**src/rtl/hack_arb4_way16.sv**
```systemverilog
// hack_arb4_way16: four-requester round-robin arbiter feeding a one-word
// output register with valid/ready handshake and a transfer counter.
// ack is combinational in the capture cycle. The granted word lands on out
// one cycle later.
module hack_arb4_way16 #(
  parameter int WIDTH = 16
) (
  input  logic             clk,
  input  logic             reset,
  input  logic [3:0]       req,
  input  logic [WIDTH-1:0] a,
  input  logic [WIDTH-1:0] b,
  input  logic [WIDTH-1:0] c,
  input  logic [WIDTH-1:0] d,
  output logic [3:0]       ack,
  output logic [WIDTH-1:0] out,
  output logic             out_valid,
  input  logic             out_ready,
  output logic [1:0]       sel,
  output logic [15:0]      xfer_cnt
);

  typedef enum logic {
    EMPTY = 1'b0,
    FULL  = 1'b1
  } state_t;

  state_t           state_q, state_d;
  logic [WIDTH-1:0] out_q, out_d;
  logic [1:0]       sel_q, sel_d;
  logic [1:0]       ptr_q, ptr_d;
  logic [15:0]      cnt_q;

  logic             cap_s;
  logic             found_s;
  logic [1:0]       win_s;
  logic [1:0]       idx_s;
  logic [WIDTH-1:0] win_data_s;

  // The output slot can take a word when empty or when it drains this cycle.
  // Reset suppresses capture so that no ack is issued while reset is high.
  assign cap_s = ((state_q == EMPTY) | out_ready) & ~reset;

  // Round-robin search starting at ptr: first requesting index wins.
  always_comb begin
    found_s = 1'b0;
    win_s   = 2'd0;
    idx_s   = 2'd0;
    for (int k = 0; k < 4; k++) begin
      idx_s = ptr_q + k[1:0];
      if (!found_s && req[idx_s]) begin
        found_s = 1'b1;
        win_s   = idx_s;
      end else begin
        found_s = found_s;
      end
    end
  end

  // 4-way data mux driven by the winner index (never feeds back into ack).
  always_comb begin
    win_data_s = a;
    case (win_s)
      2'd0:    win_data_s = a;
      2'd1:    win_data_s = b;
      2'd2:    win_data_s = c;
      2'd3:    win_data_s = d;
      default: win_data_s = a;
    endcase
  end

  // Next-state logic and the one-hot ack for the EMPTY/FULL slot FSM.
  always_comb begin
    state_d = state_q;
    out_d   = out_q;
    sel_d   = sel_q;
    ptr_d   = ptr_q;
    ack     = 4'b0000;
    if (cap_s) begin
      if (found_s) begin
        ack[win_s] = 1'b1;
        out_d      = win_data_s;
        sel_d      = win_s;
        ptr_d      = win_s + 2'd1;
        state_d    = FULL;
      end else begin
        state_d = EMPTY;
      end
    end else begin
      state_d = state_q;
    end
  end

  // State, data, pointer and transfer-count registers; reset wins over all.
  always_ff @(posedge clk) begin
    if (reset) begin
      state_q <= EMPTY;
      out_q   <= '0;
      sel_q   <= 2'd0;
      ptr_q   <= 2'd0;
      cnt_q   <= 16'd0;
    end else begin
      state_q <= state_d;
      out_q   <= out_d;
      sel_q   <= sel_d;
      ptr_q   <= ptr_d;
      if ((state_q == FULL) && out_ready) begin
        cnt_q <= cnt_q + 16'd1;
      end else begin
        cnt_q <= cnt_q;
      end
    end
  end

  assign out       = out_q;
  assign out_valid = (state_q == FULL);
  assign sel       = sel_q;
  assign xfer_cnt  = cnt_q;

endmodule
```
**config.mk**
```make
export PLATFORM = asap7
export DESIGN_NAME = hack_arb4_way16
export DESIGN_NICKNAME = d
export VERILOG_FILES = /design/src/rtl/hack_arb4_way16.sv
export SDC_FILE = /design/constraint.sdc
export NUM_CORES = 1
export LEC_CHECK = 0
export ABC_AREA = 1
export BUFFER_PORTS_ARGS = -buffer_cell BUFx2_ASAP7_75t_R
export CORE_ASPECT_RATIO = 1.25
export CORE_MARGIN = 1
export CORE_UTILIZATION = 53
export CORNER = BC
export CTS_CLUSTER_SIZE = 16
export DETAILED_ROUTE_END_ITERATION = 8
export PLACE_DENSITY = 0.9
export SLEW_MARGIN = 20
export SYNTH_ARGS = -nofsm -noshare
export SYNTH_HDL_FRONTEND = slang
export SYNTH_SLANG_ARGS = --single-unit
```
**constraint.sdc**
```tcl
# times in ps, capacitances in fF
create_clock -name clk -period 297 [get_ports clk]
set_input_delay 14.85 -clock clk [delete_from_list [all_inputs] [get_ports clk]]
set_output_delay 14.85 -clock clk [all_outputs]
set_load 3 [all_outputs]
```
; ---- Word-level counts from Yosys, hierarchy flattened
; Cells that the tools add are included.
[word_totals]
in_bits = 71
elab_cells = 55
reg_bits = 37
output_inout_bits = 39
[op_classes]
order_cmp = 6
muxes = 22
n_eq_ne = 3
bitwise = 4
addsub = 5
n_reduce_logical = 10
[op_table]
columns = op, n
row1 = case mux 16 bit (4 select lines), 1
row2 = "adder 16 x 1 -> 16 bit, second input constant", 1
row3 = "< comparator 2 x 3 -> 1 bit, second input constant", 5
row4 = two-way mux 1 bit, 10
row5 = binary-select mux 1 bit (select 2 bit), 4
row6 = two-way mux 2 bit, 4
row7 = two-way mux 4 bit, 2
row8 = logical AND 1 bit, 5
row9 = "adder 2 x 1 -> 2 bit, second input constant", 2
row10 = "adder 2 bit, second input constant", 2
row11 = "equality test 2 bit, second input constant", 2
row12 = zero test 1 bit, 3
row13 = demux 1 bit (select 2 bit), 1
row14 = "equality test 2 x 1 -> 1 bit, second input constant", 1
row15 = "greater-or-equal comparator 2 x 1 -> 1 bit, second input constant", 1
row16 = zero test 2 bit, 1
row17 = inverter 1 bit, 2
row18 = AND reduction 2 bit, 1
row19 = bitwise AND 1 bit, 1
row20 = OR 1 bit, 1

; ---- Logic depth before layout (Yosys ltp)
; Gate-level depths: netlist of the first run.
[logic_depth]
depth_word = 18
ltp_mapped = 15
depth_no_buf = 14

; ---- Worst setup path before layout of the first run
; No wires, ideal clock.
[synth_path]
path_kind = register to register
startpoint = reg ptr_q[0]
endpoint = reg out_q[0], in the netlist out[0]
synth_period_minus_slack_ps = 266.7
setup_ps = 15.3
path_stages_with_launch = 14
required_time_ps = 281.7
setup_slack_ps = 30.3
t_arrival_ps = 251.4
path_cell_list = DFFHQNx1 -> BUFx6f -> NAND2x2 -> OAI21x1 -> NOR2x2 -> OAI21x1 -> NOR2x1 -> INVx1 -> AOI21x1 -> OAI21x1 -> BUFx12f -> NOR2x2 -> NOR3x1 -> AOI21x1
[synth_between]
elab_chain_len = 14
[synth_rtl]
columns = element, line
row1 = "start, declared", 31  ; logic [1:0] ptr_q, ptr_d;
row2 = "start signal, assigned", 106  ; ptr_q <= ptr_d;
row3 = branches (longest 14 deep; another with adder 2 x 1 -> 2 bit), -
row4 = "end signal, assigned", 104  ; out_q <= out_d;
row5 = "end, declared", 29  ; logic [WIDTH-1:0] out_q, out_d;
; Parallel ways; which one is timed is not known. The select of a mux whose other input is x is not followed.
; A chain may end at the register's enable or synchronous reset.

; ---- Final worst setup path of the first run
[layout_path]
startpoint = reg ptr_q[0]
endpoint = reg out_q[4], in the netlist out[4]
; The elaborated chain is that of the path after synthesis.

==> summary.md, run 1 <==
| Metric | Value |
|---|---|
| Worst skew pair latency | `40 ps` |
| Final net count | `~630` |
| First-pass GRT wire length | `~1.7 mm` |
| Top Ports | `110` |
| Largest net degree at the start of global routing | `25` |
| Core footprint | `approximately 80 sq um` |
| Drt drc | `0` |
| Die width | `slightly above 10 microns` |
| Clock Tree Root | `BUFx2` |
| Row count | `37` |
| Slew margin rel. | `0.726` |
| Post-Syn Nets | `469` |
| Sequential area share after synthesis | `0.245` |
| Die area | `between 100 and 150 sq um` |
| Placed cell count | `between 500 and 600` |
| Slowest cell on crit path | `DFFHQNx1` |
| Fraction of layout instances using a drive strength above 1 | `0.430` |
| Initial DRC count | `34` |
| Fillcell total | `356` |
| Register bit count reported by yosys | `37` |
| Crit path cell chain | `BUFx3 > XNOR2x2 > INVx2 > NAND2x1 > NAND2x1 > NOR2x1 > INVx1 > AOI21x1 > INVx3 > BUFx3 > NAND2x2 > NOR2x1 > NOR3x1 > AOI21x1 > BUFx2` |
| Cell taking the most area after synthesis | `DFFHQNx1` |
| Total track usage | `0.107` |
| CP Depth | `15` |
| Most frequent cells in the layout | `BUFx2 (144), INVx1 (105), NOR2x1 (42)` |
| Dominant synthesized flop cell | `DFFHQNx1` |
| Number of global-route vias before repair | `between 3k and 4k` |
| Hold Crit Depth | `2` |
| Clock transition at path regs | `27 ps` |
| Die height | `12.2 microns` |
| Num CTS Buffers | `5` |
| Diode count | `0` |
| Pwr/cell area | `around 24000 mW/mm^2` |
| Final setup violating endpoints | `0` |
| Vias per cell | `6.08` |
| Arrival time worst endpoint | `between 300 and 400 ps` |
| WL final | `between 1 and 1.5 mm` |
| Peak Freq | `3420 MHz` |
| Leak | `approximately 33 nW` |
| Critical path's largest stage delay | `around 48 ps` |
| HP Class | `in -> reg` |
| Gpl congestion | `roughly 0.55` |
| Status | `finished, final reports clean` |
| Post-Syn Instances | `just under 400` |
| Async S/R FF share, synth | `0` |
| Max Root-Sink Buffers | `2` |
| Commonest non-fill, non-tap cell in the layout | `BUFx2` |
| Max Slew Vio Count | `0` |
| Unique masters post-synth | `26` |
| Synthesized area per cell | `between 0.1 and 0.15 sq um` |
| TritonCTS Sinks | `37` |
| Synth warn | `1` |
| Synth area leaders | `DFFHQNx1 (25%), NOR3x1 (15%), INVx1 (11%), AOI21x1 (9.5%), NOR2x1 (8.6%)` |
| RSZ-0062 raised after global routing | `yes` |
| Reg-to-reg slack, setup | `about 4.9 ps` |
| Initial core utilization | `0.543` |
| Max VDD drop | `around 0.0096 V` |
| Pre-Repair DR Iteration Count | `3` |
| H-tree levels | `2` |
| Final min period | `292 ps` |
| CP Buf/Inv Count | `6` |
| HPWL Detailed | `between 700 and 800 microns` |
| CP Data Required Time | `between 300 and 400 ps` |
| Clock Skews | `approximately 4.0 ps` |
| Critical Path Start Type | `flop` |
| CP top delay family | `simple AND/OR/NAND/NOR gates` |
| Antenna-violating nets left | `0` |
| Final critical-path share of the clock period | `0.984` |
| Post-DR wirelength/cell | `roughly 1.7 microns` |
| Crit. End Element | `flop` |
| Number of port buffers | `109` |
| Post-route non-filler standard cell count | `about 630` |
| Crit path max fanout | `14` |
| CTS tree | `done` |
| Worst reg-to-reg path cell count | `15` |
| Post-synth top area share | `0.245` |
| Maxcap violations | `0` |
| Least-Margin Pin Slew | `~88 ps` |
| Synthesis-to-finish area growth | `33.5%` |
| Sum Neg Setup Slack | `0 ps` |
| Global route total overflow | `0` |
| Cell Area, Synth | `44.0 sq um` |
| WS Path Type | `reg -> reg` |
| Final Hold Vio Count | `0` |
| Detailed-route via count | `3857` |
## final timing paths
check | start | endpoint
max | ptr_q[0] | out[4]
min | reset | ptr_q[0]
max reg2reg | ptr_q[0] | out[4]
min reg2reg | xfer_cnt[5] | xfer_cnt[5]
## flip-flops by register name, indices dropped and copies added (netlist names)
name / cells
out_valid: 1
ptr_q: 2
xfer_cnt: 16
out: 16
sel: 2
## power by group
part           switching [W]  internal [W]
logic               0.000585      0.000427
clock network      0.0000666     0.0000475
registers          0.0000293      0.000263
total               0.000681      0.000738
## cells in the mapped netlist (4+ instances only)
cell type / number
AND2x2: 8
AO21x1: 12
OAI21x1: 8
NOR2x2: 11
NOR2x1: 43
AND3x1: 13
NAND2x2: 4
BUFx2: 9
NAND3x1: 4
DFFHQNx1: 37
NAND2x1: 21
INVx1: 107
AOI21x1: 36
NOR3x1: 40
OA21x2: 30
## logic make-up after synthesis
logic type                count (synthesis)  synth area share
and+or+nand+nor                         148             0.388
buffers and inverters                   122             0.138
AOI/OAI and AO/OA                        88             0.218
DFF                                      37             0.245
xor gates and xnor gates                  3            0.0109
## timing repair
| action | CTS | global route |
|---|---|---|
| pin swaps | 1 | 7 |
| endpoints found under the setup margin | 4 | 16 |
| gates resized for setup | 5 | 7 |
| hold buffers | 28 | 2 |
| hold endpoints to repair | 18 | 2 |
| setup buffers | 5 | 14 |
| gates cloned | 0 | 0 |
## layout make-up
| class | instances | area [sq um] | area share |
|---|---|---|---|
| multi-input combinational | 239 | 27.3 | 0.464 |
| timing repair buffer | 168 | 13.0 | 0.221 |
| sequential | 37 | 10.8 | 0.184 |
| inverter | 109 | 4.86 | 0.0827 |
| tap | 74 | 2.16 | 0.0368 |
| clock buffer | 6 | 0.598 | 0.0102 |
| clock inverter | 1 | 0.0729 | 0.00124 |
## routing by layer
metal,GRT usage,up-vias,wire length [microns]
M4,0.0533,53,122
M6,0,0,0
M5,0.0270,0,41
M1,-,1545,-
M2,0.193,2003,336
M3,0.244,256,601
M7,0,-,0
## stage by stage
step | worst slack, ps | total power, W | area (sq um) | utilization | hold slack, ps
floorplan | 30.3 | 0.00101 | 44.0 | - | 19.4
global placement | 12.0 | 0.00113 | 53.8 | 0.665 | 32.2
detailed placement | 2.36 | 0.00114 | 53.8 | 0.665 | 32.9
CTS | 0.0361 | 0.00131 | 57.1 | 0.706 | 0.0717
global route | -3.68 | 0.00146 | 58.7 | 0.725 | 0.513
finish | 4.86 | 0.00142 | 58.7 | 0.725 | 0.717
Note: power is estimated with default switching activity, not from simulation.
==> inputs of run 2 (changes only) <==
--- a/config.mk
+++ b/config.mk
@@ -7,13 +7,16 @@
 export LEC_CHECK = 0
 export ABC_AREA = 1
 export BUFFER_PORTS_ARGS = -buffer_cell BUFx2_ASAP7_75t_R
+export CELL_PAD_IN_SITES_DETAIL_PLACEMENT = 0
+export CELL_PAD_IN_SITES_GLOBAL_PLACEMENT = 1
 export CORE_ASPECT_RATIO = 1.25
 export CORE_MARGIN = 1
-export CORE_UTILIZATION = 53
+export CORE_UTILIZATION = 39
 export CORNER = BC
+export CTS_BUF_LIST = BUFx16f_ASAP7_75t_R
 export CTS_CLUSTER_SIZE = 16
 export DETAILED_ROUTE_END_ITERATION = 8
-export PLACE_DENSITY = 0.9
+export PLACE_DENSITY = 0.89
 export SLEW_MARGIN = 20
 export SYNTH_ARGS = -nofsm -noshare
 export SYNTH_HDL_FRONTEND = slang
==> run 2 against run 1 <==
Compared with the run above: combinational power is 11% lower; count of clock-buffer cells in the layout is 1 lower; worst setup slack better by 1.1 ps; worst hold slack better by 9.1 ps; clock power is 100% higher; global-route usage is 3.3 points lower; total power is 0.67% higher; sequential share of layout area is 0.36 points higher; first-iteration DRC count is 5.9% lower; largest power group unchanged.
==> summary.md, run 2 (same netlist as run 1, synthesis figures left out) <==
| Metric | Value |
|---|---|
| Die width | `11.5 microns` |
| Status | `finished, final reports clean` |
| Commonest non-fill, non-tap cell in the layout | `BUFx2` |
| Register area | `10.8 sq um` |
| Number of port buffers | `about 110` |
| Initial core utilization | `0.401` |
| Worst skew pair latency | `between 30 and 40 ps` |
| Critical Path Start Type | `flop` |
| Max Slew Vio Count | `0` |
| H-tree levels | `2` |
| Gpl congestion | `approximately 0.54` |
| Combinational power share | `0.631` |
| CTS tree | `done` |
| Arrival time worst endpoint | `between 200 and 300 ps` |
| HP Class | `in -> reg` |
| Clock transition at path regs | `between 7 and 8 ps` |
| Least-Margin Pin Slew | `86.4 ps` |
| Peak Freq | `about 3400 MHz` |
| Area of the multi-input gates | `roughly 27 sq um` |
| Die height | `approximately 14 microns` |
| Synthesis-to-finish area growth | `30.9%` |
| Crit path cell chain | `BUFx6f > OR2x2 > NAND2x1 > INVx1 > NAND2x1 > NAND2x1 > NOR2x1 > INVx1 > AOI21x1 > BUFx5 > AND3x1 > BUFx2` |
| Max VDD drop | `0.00862 V` |
| Post-route non-filler standard cell count | `about 620` |
| Num CTS Buffers | `5` |
| Largest net degree at the start of global routing | `24` |
| Vias per cell | `roughly 5.5` |
| Detailed-route via count | `approximately 3.4k` |
| Drt drc | `0` |
| Clock Tree Root | `BUFx16f` |
| Clock network fraction of design power | `0.163` |
| Final setup violating endpoints | `0` |
| Most frequent CP cell | `NAND2x1` |
| Fillcell total | `618` |
| Clock Skews | `about 1.4 ps` |
| Leak | `approximately 32 nW` |
| Crit path max fanout | `13` |
| Initial DRC count | `32` |
| WHS | `slightly below 10 ps` |
| Most frequent cells in the layout | `BUFx2 (119), INVx1 (108), NOR2x1 (43)` |
| WL final | `943 microns` |
| Pwr/cell area | `approximately 25000 mW/mm^2` |
| Number of global-route vias before repair | `between 3k and 4k` |
| Post-DR wirelength/cell | `1.53 microns` |
| Pint | `about 0.0008 W` |
| WS Path Type | `reg -> out` |
| Placed cell count | `~590` |
| Antenna-violating nets left | `0` |
| Maxcap violations | `0` |
| Power after layout | `~0.0014 W` |
| TritonCTS Sinks | `37` |
| Fraction of layout instances using a drive strength above 1 | `0.391` |
| Global route total overflow | `0` |
| Switching pwr | `between 0.0006 and 0.0007 W` |
| Die area | `around 160 sq um` |
| Crit. End Element | `output pin` |
| Pre-Repair DR Iteration Count | `3` |
| Row count | `43` |
| First-pass GRT wire length | `1.57 mm` |
| Final critical-path share of the clock period | `0.980` |
| Sequential share of power | `0.206` |
| CP Data Required Time | `282 ps` |
| Total track usage | `0.0741` |
| Top Ports | `110` |
| Final min period | `about 290 ps` |
| Diode count | `0` |
| Critical path's largest stage delay | `between 30 and 40 ps` |
| Switching part of the total | `0.453` |
| Final net count | `~600` |
| RSZ-0062 raised after global routing | `yes` |
| Slew margin rel. | `0.730` |
| Core footprint | `around 110 sq um` |
| Final Hold Vio Count | `0` |
| HPWL Detailed | `between 700 and 800 microns` |
| Max Root-Sink Buffers | `2` |
| Slowest cell on crit path | `DFFHQNx1` |
==> run 2: cell count changes in the layout (fill, tap and decap cells not counted), moves of 2 or more <==
cell and delta:
BUFx2 -25, BUFx3 -9, BUFx16f +5, INVx1 +3, BUFx6f -2
==> run 2: path summary, 6_finish.rpt <==
check	cells after the start	slack, ps	end	startpoint
setup reg to reg	15	18	out[13]	ptr_q[0]
hold / removal	4	10	out[14]	a[14]
setup / recovery	12	6	ack[3]	ptr_q[0]
hold reg to reg	1	43	xfer_cnt[5]	xfer_cnt[5]
==> run 2: final cells by class <==
| class | count | share of cell area |
|---|---|---|
| sequential | 37 | 0.187 |
| inverter | 109 | 0.0838 |
| multi-input combinational | 239 | 0.472 |
| timing repair buffer | 138 | 0.183 |
| clock inverter | 2 | 0.00177 |
| clock buffer | 5 | 0.0279 |
| tap | 86 | 0.0436 |
==> run 2: metrics by stage <==
stage                     utilization  setup WS, ps  cell area [sq um]  TNS, ps
after global routing            0.525         -3.56               57.6    -7.07
after detailed placement        0.495          7.18               54.4        0
after CTS                       0.519          1.81               57.0        0
after global placement          0.495          12.6               54.4        0
final                           0.525          5.97               57.6        0
after floorplan                     -          30.3               44.0        0
==> run 2: worst max-delay path: cells and delay by family (launching register included) <==
| family | cells | cell delay, ps |
|---|---|---|
| and+or+nand+nor | 6 | 93 |
| AOI/OAI and AO/OA | 1 | 18 |
| buffers and inverters | 5 | 89 |
| DFF | 1 | 36 |
==> run 2: metal layers <==
layer  share of wire  GRT usage  routed length [microns]  vias to the layer above
M4              0.11     0.0322                      104                       44
M2              0.36      0.152                      338                     1699
M1                 -          -                        -                     1485
M7                 0          0                        0                        -
M6                 0          0                        0                        0
M3              0.49      0.153                      459                      183
M5             0.042     0.0243                       40                        0
==> run 2: timing repair <==
action | in CTS | in global routing
setup endpoints to repair | 2 | 3
setup buffers | 2 | 5
resized for setup | 1 | 3
hold endpoints to repair | 10 | 0
pin swaps | 0 | 2
hold buffers | 10 | 0
==> run 2: power groups by stage <==
| stage | combinational, W | sequential (W) | clock, W |
|---|---|---|---|
| 5_1_grt | 0.000943 | 0.000296 | 0.000241 |
| 4_1_cts | 0.000869 | 0.000294 | 0.000236 |
| 6_report | 0.000902 | 0.000294 | 0.000233 |
| 3_3_place_gp | 0.000841 | 0.000298 | 0 |
| 2_1_floorplan | 0.000714 | 0.000296 | 0 |
| 3_5_place_dp | 0.000849 | 0.000298 | 0 |
==> inputs of run 3 (changes only) <==
==> constraint.sdc (replaced) <==
# times in ps, capacitances in fF
create_clock -name clk -period 285 [get_ports clk]
set_input_delay 14.25 -clock clk [delete_from_list [all_inputs] [get_ports clk]]
set_output_delay 14.25 -clock clk [all_outputs]
set_load 3 [all_outputs]
==> run 3 against run 2 <==
Compared with the run above: die area is the same; largest power group unchanged; count of clock-buffer cells in the layout did not move; sequential power increased by 4%; wire length increased by 0.64%.
==> summary.md, run 3 (same netlist as run 1, synthesis figures left out) <==
| Metric | Value |
|---|---|
| Least-Margin Pin Slew | `~80 ps` |
| Arrival time worst endpoint | `around 270 ps` |
| Placed cell count | `592` |
| Final critical-path share of the clock period | `0.990` |
| Max VDD drop | `around 0.0078 V` |
| Post-route non-filler standard cell count | `~630` |
| Final min period | `282 ps` |
| Pre-CTS worst setup slack | `approximately 4.1 ps` |
| Worst skew pair latency | `approximately 31 ps` |
| Pre-Repair DR Iteration Count | `4` |
| Final Core Density | `0.536` |
| Synthesis-to-finish area growth | `33.7%` |
| Hold Startpoint | `a[14]` |
| Most frequent cells in the layout | `BUFx2 (118), INVx1 (106), NOR2x1 (43)` |
| Final WS setup | `~2.8 ps` |
| Diode count | `0` |
| M4 wire length | `106 microns` |
| Max Slew Vio Count | `0` |
| Fraction of layout instances using a drive strength above 1 | `0.408` |
| Worst R2R Start | `ptr_q[0]` |
| HPWL Detailed | `between 800 and 900 microns` |
| Final Hold Vio Count | `0` |
| Slew margin rel. | `0.747` |
| CP Data Required Time | `about 270 ps` |
| Commonest non-fill, non-tap cell in the layout | `BUFx2` |
| Sum Neg Setup Slack | `0 ps` |
| Total track usage | `0.0731` |
| Core footprint | `110 sq um` |
| Vias per cell | `roughly 5.6` |
| Initial DRC count | `30` |
| First-pass GRT wire length | `~1.6 mm` |
| Die area | `between 150 and 200 sq um` |
| Drt drc | `0` |
| Top sig layer | `M5` |
| Crit path max fanout | `6` |
| Top Ports | `between 100 and 150` |
| Global route total overflow | `0` |
| Crit. End Element | `output pin` |
| WL final | `949 microns` |
| Cell area after layout | `slightly below 60 sq um` |
| Worst Setup SP | `ptr_q[0]` |
| Largest net degree at the start of global routing | `27` |
| M2 wire length | `between 300 and 400 microns` |
| Clock Skews | `1.52 ps` |
| Leak | `about 33 nW` |
| WS Path Type | `reg -> out` |
| Critical Path Start Type | `flop` |
| RSZ-0062 raised after global routing | `yes` |
| Peak Freq | `approximately 3500 MHz` |
| Num CTS Buffers | `5` |
| TritonCTS Sinks | `37` |
| Status | `finished, final reports clean` |
| Die height | `about 14 microns` |
| Number of global-route vias before repair | `between 3k and 4k` |
| Detailed-route via count | `3489` |
| Gpl congestion | `0.558` |
| Placed Area | `54.5 sq um` |
| Clock transition at path regs | `between 8 and 9 ps` |
| Final setup violating endpoints | `0` |
| WL M3 | `approximately 460 microns` |
| Final net count | `around 610` |
| Maxcap violations | `0` |
| H-tree levels | `2` |
| HP Class | `in -> reg` |
| CTS tree | `done` |
| Fillcell total | `about 630` |
| Clock Tree Root | `BUFx16f` |
| Row count | `43` |
| Max Root-Sink Buffers | `2` |
| Die width | `around 11 microns` |
| Antenna-violating nets left | `0` |
| Initial core utilization | `0.401` |
| Post-DR wirelength/cell | `between 1.5 and 2 microns` |
| Number of port buffers | `around 110` |
| Pwr/cell area | `between 20000 and 30000 mW/mm^2` |
==> run 3: cell count changes in the layout (fill, tap and decap cells not counted) <==
cell	delta
BUFx5	-1
BUFx6f	+3
BUFx3	+9
BUFx4f	+1
INVx3	-1
INVx2	+4
INVx1	-2
BUFx2	-1
==> run 3: per-layer routing <==
metal	vias to the layer above	global-route usage
M1	1508	-
M2	1749	0.146
M3	192	0.154
M4	40	0.0347
M5	0	0.0202
M6	0	0
M7	-	0
==> run 3: cell type report <==
cell class	instances	area (sq um)	area share
sequential	37	10.8	0.184
timing repair buffer	149	11.7	0.199
tap	86	2.51	0.0427
clock inverter	3	0.160	0.00273
clock buffer	5	1.60	0.0273
inverter	109	4.84	0.0823
multi-input combinational	239	27.2	0.463
==> run 3: power breakdown <==
group          internal, W  total, W  switching (W)
Sequential        0.000278  0.000306      0.0000282
Clock             0.000162  0.000246      0.0000835
Combinational     0.000430   0.00101       0.000578
==> run 3: through the flow <==
stage / total power [W] / hold slack [ps]
2_1_floorplan: 0.00105 / 18.8
3_3_place_gp: 0.00120 / 31.8
3_5_place_dp: 0.00121 / 32.3
4_1_cts: 0.00151 / 7.97
5_1_grt: 0.00161 / 8.78
6_report: 0.00156 / 8.51
==> run 3: timing repair <==
item | CTS | global route
setup endpoints to repair | 4 | 6
resized for setup | 3 | 3
cloned | 0 | 1
hold buffers | 10 | 0
pin swaps | 3 | 6
endpoints found under the hold margin | 10 | 0
setup buffers | 7 | 10
==> run 3: final timing paths <==
| path | slack, ps | cells after the start | endpoint |
|---|---|---|---|
| setup / recovery | 3 | 13 | ack[2] |
| hold reg to reg | 43 | 1 | xfer_cnt[5] |
| hold / removal | 9 | 4 | out[14] |
| setup reg to reg | 9 | 14 | out[14] |
==> run 3: worst max-delay path, cell delays in order (launching register included) <==
cell and delay [ps]:
DFFHQNx1 39, BUFx6f 18, OR2x2 17, NAND2x1 12
INVx2 10, NAND2x1 13, NAND2x1 12, NOR2x1 12
BUFx3 14, AOI21x1 11, NAND2x2 14, BUFx3 22
AND3x1 21, BUFx2 17
